--- config.mk ---
export PLATFORM = ihp-sg13g2
export DESIGN_NAME = csel_sub_16b_pipe
export DESIGN_NICKNAME = d
export VERILOG_FILES = /design/src/rtl/csel_sub_16b_pipe_pkg.sv /design/src/rtl/csel_sub_16b_pipe_slice.sv /design/src/rtl/csel_sub_16b_pipe.sv
export SDC_FILE = /design/constraint.sdc
export NUM_CORES = 1
export LEC_CHECK = 0
export ABC_AREA = 1
export BUFFER_PORTS_ARGS = -buffer_cell sg13g2_buf_2
export CAP_MARGIN = 20
export CORE_ASPECT_RATIO = 0.5
export CORE_MARGIN = 20
export CORE_UTILIZATION = 40
export DETAILED_ROUTE_END_ITERATION = 6
export GPL_TIMING_DRIVEN = 1
export HOLD_SLACK_MARGIN = 0.05
export PLACE_DENSITY = 0.73
export SLEW_MARGIN = 5
export SYNTH_ARGS = -nofsm -noshare
export SYNTH_HDL_FRONTEND = slang
export SYNTH_SLANG_ARGS = --single-unit
--- constraint.sdc ---
create_clock -name clk -period 4 [get_ports clk]
set_input_delay 1.2 -clock clk [delete_from_list [all_inputs] [get_ports clk]]
set_output_delay 1.2 -clock clk [all_outputs]
set_load 0.1 [all_outputs]
--- src/rtl/csel_sub_16b_pipe_pkg.sv ---
// Shared constants and the stage-1 payload record for the pipelined
// carry-select subtractor.
package csel_sub_16b_pipe_pkg;

  localparam int unsigned WIDTH = 16;
  localparam int unsigned SLICE = 4;
  localparam int unsigned HALF  = WIDTH / 2;

  // Everything stage 2 needs to finish the upper half of the difference.
  typedef struct packed {
    logic [HALF-1:0] diff_lo;
    logic            c8;
    logic [HALF-1:0] a_hi;
    logic [HALF-1:0] b_hi;
  } s1_payload_t;

endpackage : csel_sub_16b_pipe_pkg

--- src/rtl/csel_sub_16b_pipe_slice.sv ---
// One 4-bit slice of the subtractor: sum = a + ~b + cin, with carry-out.
module sub_slice_4b
  import csel_sub_16b_pipe_pkg::*;
(
  input  logic [SLICE-1:0] a,
  input  logic [SLICE-1:0] b,
  input  logic             cin,
  output logic [SLICE-1:0] sum,
  output logic             cout
);

  logic [SLICE:0] total;

  // Widen by one bit so the carry-out falls out of the add.
  always_comb begin
    total = {1'b0, a} + {1'b0, ~b} + {{SLICE{1'b0}}, cin};
    sum   = total[SLICE-1:0];
    cout  = total[SLICE];
  end

endmodule : sub_slice_4b

--- src/rtl/csel_sub_16b_pipe.sv ---
// Two-stage pipelined 16-bit subtractor (A - B - Bin) built from 4-bit
// carry-select slices, with a valid/ready handshake on both sides.
module csel_sub_16b_pipe
  import csel_sub_16b_pipe_pkg::*;
(
  input  logic             clk,
  input  logic             rst_n,
  input  logic             in_valid,
  output logic             in_ready,
  input  logic [WIDTH-1:0] A,
  input  logic [WIDTH-1:0] B,
  input  logic             Bin,
  output logic             out_valid,
  input  logic             out_ready,
  output logic [WIDTH-1:0] Diff,
  output logic             Bout,
  output logic             Ovf
);

  logic        s1_valid;
  logic        s2_valid;
  logic        s1_adv;
  logic        s1_load;
  logic        s2_load;
  s1_payload_t s1_d;
  s1_payload_t s1_q;

  // Stage-1 slice results
  logic [SLICE-1:0] s1_sum0;
  logic [SLICE-1:0] s1_sum1_c0;
  logic [SLICE-1:0] s1_sum1_c1;
  logic             c4;
  logic             c8_c0;
  logic             c8_c1;

  // Stage-2 slice results
  logic [SLICE-1:0] s2_sum2_c0;
  logic [SLICE-1:0] s2_sum2_c1;
  logic [SLICE-1:0] s2_sum3_c0;
  logic [SLICE-1:0] s2_sum3_c1;
  logic             c12_c0;
  logic             c12_c1;
  logic             c16_c0;
  logic             c16_c1;
  logic             c12;
  logic             c16;
  logic [WIDTH-1:0] diff_full;
  logic             bout_d;
  logic             ovf_d;

  // Handshake: stage 1 may move on when stage 2 is empty or draining;
  // in_ready therefore depends only on pipeline state and out_ready.
  always_comb begin
    s1_adv   = !s2_valid || out_ready;
    in_ready = !s1_valid || s1_adv;
    s1_load  = in_valid && in_ready;
    s2_load  = s1_valid && s1_adv;
  end

  // ---------------- Stage 1: bits 7:0 ----------------
  // Bits 3:0 ripple from the inverted borrow-in.
  sub_slice_4b u_s1_slice0 (
    .a    (A[3:0]),
    .b    (B[3:0]),
    .cin  (~Bin),
    .sum  (s1_sum0),
    .cout (c4)
  );

  // Bits 7:4 computed for both carry assumptions.
  sub_slice_4b u_s1_slice1_c0 (
    .a    (A[7:4]),
    .b    (B[7:4]),
    .cin  (1'b0),
    .sum  (s1_sum1_c0),
    .cout (c8_c0)
  );

  sub_slice_4b u_s1_slice1_c1 (
    .a    (A[7:4]),
    .b    (B[7:4]),
    .cin  (1'b1),
    .sum  (s1_sum1_c1),
    .cout (c8_c1)
  );

  // Select the upper slice of the low half by c4 and assemble the payload.
  always_comb begin
    s1_d         = '0;
    s1_d.diff_lo = {(c4 ? s1_sum1_c1 : s1_sum1_c0), s1_sum0};
    s1_d.c8      = c4 ? c8_c1 : c8_c0;
    s1_d.a_hi    = A[WIDTH-1:HALF];
    s1_d.b_hi    = B[WIDTH-1:HALF];
  end

  // Stage-1 valid flag; it loads whenever the slot is free or moving on.
  always_ff @(posedge clk) begin
    if (!rst_n) begin
      s1_valid <= 1'b0;
    end else if (in_ready) begin
      s1_valid <= in_valid;
    end
  end

  // Stage-1 payload changes only on an accepted beat.
  always_ff @(posedge clk) begin
    if (!rst_n) begin
      s1_q <= '0;
    end else if (s1_load) begin
      s1_q <= s1_d;
    end
  end

  // ---------------- Stage 2: bits 15:8 ----------------
  sub_slice_4b u_s2_slice2_c0 (
    .a    (s1_q.a_hi[3:0]),
    .b    (s1_q.b_hi[3:0]),
    .cin  (1'b0),
    .sum  (s2_sum2_c0),
    .cout (c12_c0)
  );

  sub_slice_4b u_s2_slice2_c1 (
    .a    (s1_q.a_hi[3:0]),
    .b    (s1_q.b_hi[3:0]),
    .cin  (1'b1),
    .sum  (s2_sum2_c1),
    .cout (c12_c1)
  );

  sub_slice_4b u_s2_slice3_c0 (
    .a    (s1_q.a_hi[7:4]),
    .b    (s1_q.b_hi[7:4]),
    .cin  (1'b0),
    .sum  (s2_sum3_c0),
    .cout (c16_c0)
  );

  sub_slice_4b u_s2_slice3_c1 (
    .a    (s1_q.a_hi[7:4]),
    .b    (s1_q.b_hi[7:4]),
    .cin  (1'b1),
    .sum  (s2_sum3_c1),
    .cout (c16_c1)
  );

  // Carry-select chain keyed on the registered c8, then borrow and overflow.
  always_comb begin
    c12       = s1_q.c8 ? c12_c1 : c12_c0;
    c16       = c12 ? c16_c1 : c16_c0;
    diff_full = {(c12 ? s2_sum3_c1 : s2_sum3_c0),
                 (s1_q.c8 ? s2_sum2_c1 : s2_sum2_c0),
                 s1_q.diff_lo};
    bout_d    = ~c16;
    ovf_d     = (s1_q.a_hi[HALF-1] ^ s1_q.b_hi[HALF-1]) &
                (diff_full[WIDTH-1] ^ s1_q.a_hi[HALF-1]);
  end

  // Stage-2 valid flag follows stage 1 whenever stage 1 advances.
  always_ff @(posedge clk) begin
    if (!rst_n) begin
      s2_valid <= 1'b0;
    end else if (s1_adv) begin
      s2_valid <= s1_valid;
    end
  end

  // Output registers load only from a real beat, so bubbles never reach them.
  always_ff @(posedge clk) begin
    if (!rst_n) begin
      Diff <= '0;
      Bout <= 1'b0;
      Ovf  <= 1'b0;
    end else if (s2_load) begin
      Diff <= diff_full;
      Bout <= bout_d;
      Ovf  <= ovf_d;
    end
  end

  assign out_valid = s2_valid;

endmodule : csel_sub_16b_pipe

==> results of run 1 <==
==> sequential cells by signal (all words and copies together), names as in the netlist <==
name / count
Ovf: 1
diff_full: 8
s1_valid: 1
s1_q: 17
Diff: 16
Bout: 1
out_valid: 1
==> report_power, final <==
group	switching (uW)	internal, uW	total (uW)
Sequential	12.7	650	663
Combinational	129	63.8	193
Clock	113	167	281
==> stage by stage <==
step                hold WS [ns]  utilization  total power (uW)
floorplan                  0.280            -               814
global placement           0.276        0.520               856
detailed placement         0.280        0.520               861
CTS                        0.288        0.543              1150
global route               0.305        0.543              1180
finish                     0.288        0.543              1140
==> layout by cell type (no fill, tap or decap) <==
| cell | count |
|---|---|
| buf_2 | 56 |
| a21oi_1 | 48 |
| o21ai_1 | 46 |
| dfrbpq_1 | 45 |
| tiehi | 45 |
| inv_1 | 38 |
| nand2_1 | 31 |
| xnor2_1 | 26 |
| buf_1 | 15 |
| buf_8 | 9 |
| xor2_1 | 8 |
| nand3_1 | 7 |
| nand2b_1 | 6 |
| nand2_2 | 6 |
| nor2_1 | 5 |
| nor2b_1 | 3 |
| nor2b_2 | 2 |
| nand4_1 | 2 |
| nor2_2 | 2 |
| inv_2 | 1 |
==> path summary, 6_finish.rpt <==
kind,depth (start not counted),to,startpoint
min,2,Diff[0],Diff[0]
max reg2reg,12,Ovf,s1_q[8]
min reg2reg,2,Diff[0],Diff[0]
max,4,in_ready,out_ready
==> routing by layer <==
metal	GRT usage	vias to the layer above	wire length, um
Metal4	0	0	116
Metal1	-	1151	-
Metal5	0	-	0
Metal3	0.0753	26	3110
Metal2	0.140	862	4510
==> final cells by class <==
| cell class | count | area [sq um] |
|---|---|---|
| clock buffer | 9 | 212 |
| inverter | 36 | 198 |
| timing repair buffer | 71 | 617 |
| clock inverter | 3 | 16.3 |
| sequential | 45 | 2200 |
| tie | 45 | 327 |
| multi-input combinational | 192 | 1890 |
| fill | 581 | 4600 |
==> cell families (layout without fill, tap and decap cells) <==
family,after synthesis,after routing
other,1,45
DFF,45,45
and+or+nand+nor,64,64
AOI/OAI and AO/OA,94,94
buffers and inverters,48,119
xor gates and xnor gates,34,34
==> critical path, stage by stage <==
cell     delay (ns)
buf_2          0.06
inv_1          0.04
nand3_1        0.12
buf_2          0.23
==> impl_metrics.json, run 1 <==
{
  "cap_violations": 0,
  "placed_area_sq_um": 5230,
  "vias_per_cell": 5.08,
  "ys.flop_type": "dfrbpq_1",
  "cts_tree": "built",
  "grt_max_degree": 9,
  "cts_root_buf": "buf_8",
  "grt_remaining_overflow": 0,
  "worstSkewPairLatency_ns": 0.17,
  "yosysTopAreaCell": "dfrbpq_1",
  "setup_viol_count_final": 0,
  "hold_viol_final": 0,
  "initial_core_util": 0.436,
  "yosysMostFrequentCell": "a21oi_1",
  "fin_crit_ns": 2.85,
  "worstPathMaxFanout": 3,
  "hpwlAfterDp_um": 6280,
  "critPathKind": "input port to output pin",
  "rsz0062_at_grt": "false",
  "clkSlewWorstSetupHoldPaths_ns": 0.03,
  "grt_pass1_vias": 2152,
  "finalWorstSetupSlack_ns": 1.15,
  "fmax_mhz": 350,
  "htreeDepth": 3,
  "antenna_found_initial": 0,
  "ys_types": 18,
  "period_share": 0.714,
  "cts.sinks": 45,
  "finalSetupTns_ns": 0,
  "r2r_setup_slack_ns": 2.56,
  "ir_drop_mv": 3.16,
  "start_kind": "input port",
  "ioPinCount": 57,
  "ys_seq_area_frac": 0.503,
  "n_tap_cell": 0,
  "yosys.area_share.simple": 0.123,
  "grt_usage": 0.0515,
  "final_max_slew_viol_count": 0,
  "synth_warnings": 1,
  "synth_top_area_share": 0.503,
  "cts.repair.resized": 0,
  "synthMuxAreaShare": 0,
  "post_cts.repair.setup_buffers": 0,
  "synth_compound_area_frac": 0.195,
  "post-place-ws_ns": 1.16,
  "row_count": 18,
  "p_leak_uw": 0.314,
  "end_kind": "output pin",
  "clk_path_buf_depth": 2,
  "syn-cell-area_sq_um": 4380,
  "tightestPinTransition_ns": 0.225,
  "grt_first_pass_wirelength_um": 12400,
  "numPortBuffers": 56,
  "finalWeightedCongestion": 0.545,
  "drt_iter0_markers": 86,
  "antenna_cells": 0,
  "netlist_top_cells_area": "dfrbpq_1 50%, a21oi_1 9.9%, o21ai_1 9.5%",
  "core_area_sq_um": 10100,
  "die_y_um": 114,
  "synthToLayoutAreaGrowth_pct": 24.6,
  "drive_above_1_share": 0.190,
  "finalClockSkew_ns": 0.00193,
  "status": "complete, no violations",
  "fin_nets": 437,
  "synthTopCellsByCount": "48 x a21oi_1, 46 x o21ai_1, 45 x dfrbpq_1",
  "power.density_nw_per_um2": 208,
  "firstDrtPassIters": 4,
  "cts_buffers": 9,
  "drt_wl_total_um": 7740,
  "syn_inst": 286,
  "hold_buffers": 0,
  "synth-xor-area-share": 0.113,
  "die-area_sq_um": 21400,
  "wire_per_inst_um": 19.3,
  "fin_cells": 401,
  "hold_class": "register to register",
  "ys_ff_latch": 45,
  "die_w_um": 188,
  "final_area_sq_um": 5460,
  "slew_headroom": 0.910,
  "ant_nets": 0,
  "required_ns": 2.80,
  "drc": 0,
  "fanout_violations": 0,
  "synth_comb_area_leader": "compound AO/OA/AOI/OAI gates",
  "place_inst": 389,
  "arrival_ns": 1.65,
  "synth_area_per_cell_sq_um": 15.3,
  "route.vias.total": 2039
}
Power figures use the tool's default switching activity.
==> inputs of run 2 (changes only) <==
ABC_AREA = 0   (was 1)
PLACE_DENSITY = 0.74   (was 0.73)
clock period = 2.6 ns   (was 4 ns; I/O delays follow)
==> impl_metrics.json, run 2 <==
{
  "status": "complete, no violations",
  "cts_tree": "built",
  "clk_path_buf_depth": 2,
  "finalWeightedCongestion": 0.517,
  "fmax_mhz": 476,
  "final_cell_mix": "76 x nand2_1, 56 x buf_2, 45 x dfrbpq_1, 45 x tiehi, 44 x a21oi_1",
  "finalWorstSetupSlack_ns": 0.501,
  "final_common_cell": "nand2_1",
  "drc": 0,
  "end_kind": "output pin",
  "critPathKind": "input port to output pin",
  "ys.flop_type": "dfrbpq_1",
  "die-area_sq_um": 23400,
  "netlist_top_cells_area": "dfrbpq_1 45%, nand2_1 11%, a21oi_1 8.1%",
  "synthTopCellsByCount": "76 x nand2_1, 45 x dfrbpq_1, 44 x a21oi_1",
  "ir_drop_mv": 5.92,
  "grt_usage": 0.0530,
  "worstSkewPairLatency_ns": 0.18,
  "post_cts.repair.setup_buffers": 0,
  "route.layer.metal2.wl_um": 5130,
  "place_inst": 444,
  "ys_types": 26,
  "ant_nets": 0,
  "grt_pass1_vias": 2490,
  "final_area_sq_um": 5980,
  "die_y_um": 119,
  "yosysTopAreaCell": "dfrbpq_1",
  "hpwlAfterDp_um": 7130,
  "grt_remaining_overflow": 0,
  "final_max_slew_viol_count": 0,
  "synth_comb_area_leader": "simple AND/OR/NAND/NOR gates",
  "antenna_found_initial": 0,
  "drt_iter0_markers": 101,
  "grt_first_pass_wirelength_um": 14400,
  "finalClockSkew_ns": 0.00454,
  "largest-register": "s1_q",
  "rsz0062_at_grt": "false",
  "hold_class": "register to register",
  "largest_register_ffs": 17,
  "ys_seq_area_frac": 0.447,
  "worstPathMaxFanout": 5,
  "slew_headroom": 0.890,
  "fin_cells": 456,
  "htreeDepth": 3,
  "hold_viol_final": 0,
  "synthMuxAreaShare": 0.00736,
  "vias_per_cell": 5.19,
  "route.vias.total": 2368,
  "ys_ff_latch": 45,
  "cts.repair.resized": 0,
  "drive_above_1_share": 0.143,
  "start_kind": "input port",
  "antenna_cells": 0,
  "synth_compound_area_frac": 0.147,
  "yosys.area_share.simple": 0.287,
  "drt_wl_total_um": 8790,
  "dr_wl_metal4_um": 44,
  "ioPinCount": 57,
  "grt_max_degree": 9,
  "hold_buffers": 0,
  "tightestPinTransition_ns": 0.276,
  "core_area_sq_um": 11800,
  "post-place-ws_ns": 0.510,
  "cts_root_buf": "buf_8",
  "clkSlewWorstSetupHoldPaths_ns": 0.03,
  "wire_per_inst_um": 19.3,
  "synth_top_area_share": 0.447,
  "synth_warnings": 1,
  "setup_viol_count_final": 0,
  "numPortBuffers": 56,
  "routed.top_layer": "Metal4",
  "firstDrtPassIters": 4,
  "n_tap_cell": 0,
  "power.density_nw_per_um2": 288,
  "fin_nets": 492,
  "placed_area_sq_um": 5750,
  "initial_core_util": 0.417,
  "period_share": 0.807,
  "synthToLayoutAreaGrowth_pct": 21.1,
  "syn-cell-area_sq_um": 4930,
  "fanout_violations": 0,
  "p_leak_uw": 0.381,
  "cts_buffers": 9,
  "yosysMostFrequentCell": "nand2_1",
  "cap_violations": 0,
  "row_count": 20,
  "synth_area_per_cell_sq_um": 14.6,
  "fin_crit_ns": 2.10,
  "required_ns": 1.82,
  "syn_inst": 339,
  "wl_metal3_um": 3620,
  "cts.sinks": 45,
  "arrival_ns": 1.32,
  "synth-xor-area-share": 0.0677,
  "n_fill_cell": 768,
  "die_w_um": 197,
  "finalSetupTns_ns": 0
}
==> run 2: cell families after synthesis <==
group / Yosys count
XOR/XNOR: 23
flip-flops: 45
buffers and inverters: 25
AO/OA/AOI/OAI: 75
other: 1
multiplexers: 2
AND/OR/NAND/NOR: 168
==> run 2: worst paths after layout <==
kind                 from      endpoint  slack [ns]  depth (start not counted)
max             out_ready      in_ready        0.50                          4
min          diff_full[4]  diff_full[4]        0.29                          2
max reg2reg       s1_q[2]      Diff[15]        1.25                          7
min reg2reg  diff_full[4]  diff_full[4]        0.29                          2
==> run 2: stage by stage <==
stage                util  total power (uW)  hold WS (ns)
floorplan               -              1230         0.266
global placement    0.486              1290         0.278
detailed placement  0.486              1290         0.282
CTS                 0.505              1740         0.291
global route        0.505              1790         0.306
finish              0.505              1720         0.286
==> run 2: cell type report <==
class | instances | area (sq um) | share of cell area
Sequential cell | 45 | 2200 | 0.369
Clock inverter | 3 | 16.3 | 0.00273
Inverter | 12 | 65.3 | 0.0109
Tie cell | 45 | 327 | 0.0546
Timing Repair Buffer | 74 | 639 | 0.107
Clock buffer | 9 | 212 | 0.0355
Multi-Input combinational cell | 268 | 2510 | 0.420
==> run 2: critical path, stage by stage <==
cell and delay [ns]:
buf_2 0.06, nor2b_1 0.14, nand2_1 0.12, buf_2 0.22
==> run 2: report_power, final <==
part / internal (uW) / switching [uW]
clock network: 258 / 177
registers: 992 / 20.0
logic: 98.6 / 173
==> run 2: metal layers <==
layer / global-route usage / vias up
Metal1: - / 1367
Metal5: 0 / -
Metal2: 0.141 / 982
Metal4: 0 / 0
Metal3: 0.0792 / 19
==> inputs of run 3 (changes only) <==
PLACE_DENSITY = 0.72   (was 0.74)
clock period = 2.19 ns   (was 2.6 ns; I/O delays follow)
==> impl_metrics.json, run 3 (synthesis results as in run 2) <==
{
  "drt_wl_total_um": 9040,
  "fin_crit_ns": 1.86,
  "required_ns": 1.53,
  "die_y_um": 119,
  "antenna_found_initial": 0,
  "p_leak_uw": 0.389,
  "fmax_mhz": 538,
  "combPwrFrac": 0.160,
  "worstSkewPairLatency_ns": 0.17,
  "power.density_nw_per_um2": 341,
  "grt_max_degree": 9,
  "critPathKind": "input port to output pin",
  "switchingPower_uw": 436,
  "die_w_um": 197,
  "cts_buffers": 9,
  "ant_nets": 0,
  "setup_viol_count_final": 0,
  "numPortBuffers": 56,
  "fanout_violations": 0,
  "cts.sinks": 45,
  "final_common_cell": "nand2_1",
  "switching_share": 0.214,
  "worstPathMaxFanout": 5,
  "route.vias.total": 2381,
  "cts_root_buf": "buf_8",
  "n_tap_cell": 0,
  "core_area_sq_um": 11800,
  "hold_buffers": 0,
  "grt_remaining_overflow": 0,
  "finalSetupTns_ns": 0,
  "finalClockSkew_ns": 0.00216,
  "synthToLayoutAreaGrowth_pct": 21.3,
  "n_fill_cell": 715,
  "grt_usage": 0.0551,
  "initial_core_util": 0.417,
  "antenna_cells": 0,
  "rsz0062_at_grt": "false",
  "grt_pass1_vias": 2582,
  "largest-register": "s1_q",
  "end_kind": "output pin",
  "cts_tree": "built",
  "clk_path_buf_depth": 2,
  "cts.repair.resized": 0,
  "placed_area_sq_um": 5760,
  "period_share": 0.849,
  "ir_drop_mv": 7.16,
  "drc": 0,
  "final_max_slew_viol_count": 0,
  "firstDrtPassIters": 4,
  "status": "complete, no violations",
  "htreeDepth": 3,
  "cap_violations": 0,
  "fin_nets": 493,
  "start_kind": "input port",
  "vias_per_cell": 5.21,
  "internal_power_uw": 1600,
  "final_area_sq_um": 5990,
  "hold_viol_final": 0,
  "die-area_sq_um": 23400,
  "finalWeightedCongestion": 0.493,
  "hold_class": "register to register",
  "seq_power_share": 0.590,
  "hpwlAfterDp_um": 7440,
  "grt_first_pass_wirelength_um": 15200,
  "wire_per_inst_um": 19.8,
  "largest_register_ffs": 17,
  "drive_above_1_share": 0.144,
  "drt_iter0_markers": 43,
  "clkSlewWorstSetupHoldPaths_ns": 0.03,
  "ioPinCount": 57,
  "post_cts.repair.setup_buffers": 0,
  "row_count": 20,
  "slew_headroom": 0.911,
  "tightestPinTransition_ns": 0.224,
  "final_cell_mix": "76 x nand2_1, 57 x buf_2, 45 x dfrbpq_1, 45 x tiehi, 44 x a21oi_1",
  "p_clk_frac": 0.250,
  "arrival_ns": 1.20
}
==> run 3: layout make-up <==
cell class              instances  area, sq um  area share
flip-flops and latches         45         2200       0.368
clock buffers                   9          212      0.0355
tie cells                      45          327      0.0546
inverters                      12         65.3      0.0109
multi-input cells             268         2510       0.420
repair buffers                 75          648       0.108
clock inverters                 3         16.3     0.00273
==> run 3: critical path, cell delays in order <==
cell and delay (ns):
buf_2 0.06, nor2b_1 0.15, nand2_1 0.12, buf_2 0.22
==> run 3: path summary, 6_finish.rpt <==
check                    start  endpoint  slack [ns]  depth (start not counted)
setup / recovery     out_ready  in_ready        0.33                          4
hold reg to reg   diff_full[2]   Diff[2]        0.29                          2
setup reg to reg       s1_q[1]  Diff[14]        0.81                          7
hold / removal    diff_full[2]   Diff[2]        0.29                          2
==> run 3: layer usage <==
metal	vias up	global-route usage	wire length (um)
Metal5	-	0	0
Metal1	1366	-	-
Metal2	1001	0.147	5300
Metal3	14	0.0819	3660
Metal4	0	0	80
==> run 3: through the flow <==
| stage | instances | hold slack (ns) | total power [uW] | setup WS (ns) | util |
|---|---|---|---|---|---|
| 2_1_floorplan | 383 | 0.266 | 1460 | 0.0805 | - |
| 3_3_place_gp | 445 | 0.279 | 1530 | 0.358 | 0.487 |
| 3_5_place_dp | 445 | 0.282 | 1540 | 0.334 | 0.487 |
| 4_1_cts | 457 | 0.291 | 2060 | 0.333 | 0.506 |
| 5_1_grt | 457 | 0.309 | 2130 | 0.281 | 0.506 |
| 6_report | 457 | 0.288 | 2040 | 0.330 | 0.506 |
==> run 3: power by group through the flow <==
stage | sequential [uW] | combinational [uW] | clock [uW]
global placement | 1210 | 321 | 0
finish | 1200 | 326 | 510
detailed placement | 1210 | 326 | 0
global route | 1210 | 361 | 559
CTS | 1200 | 327 | 528
floorplan | 1280 | 181 | 0
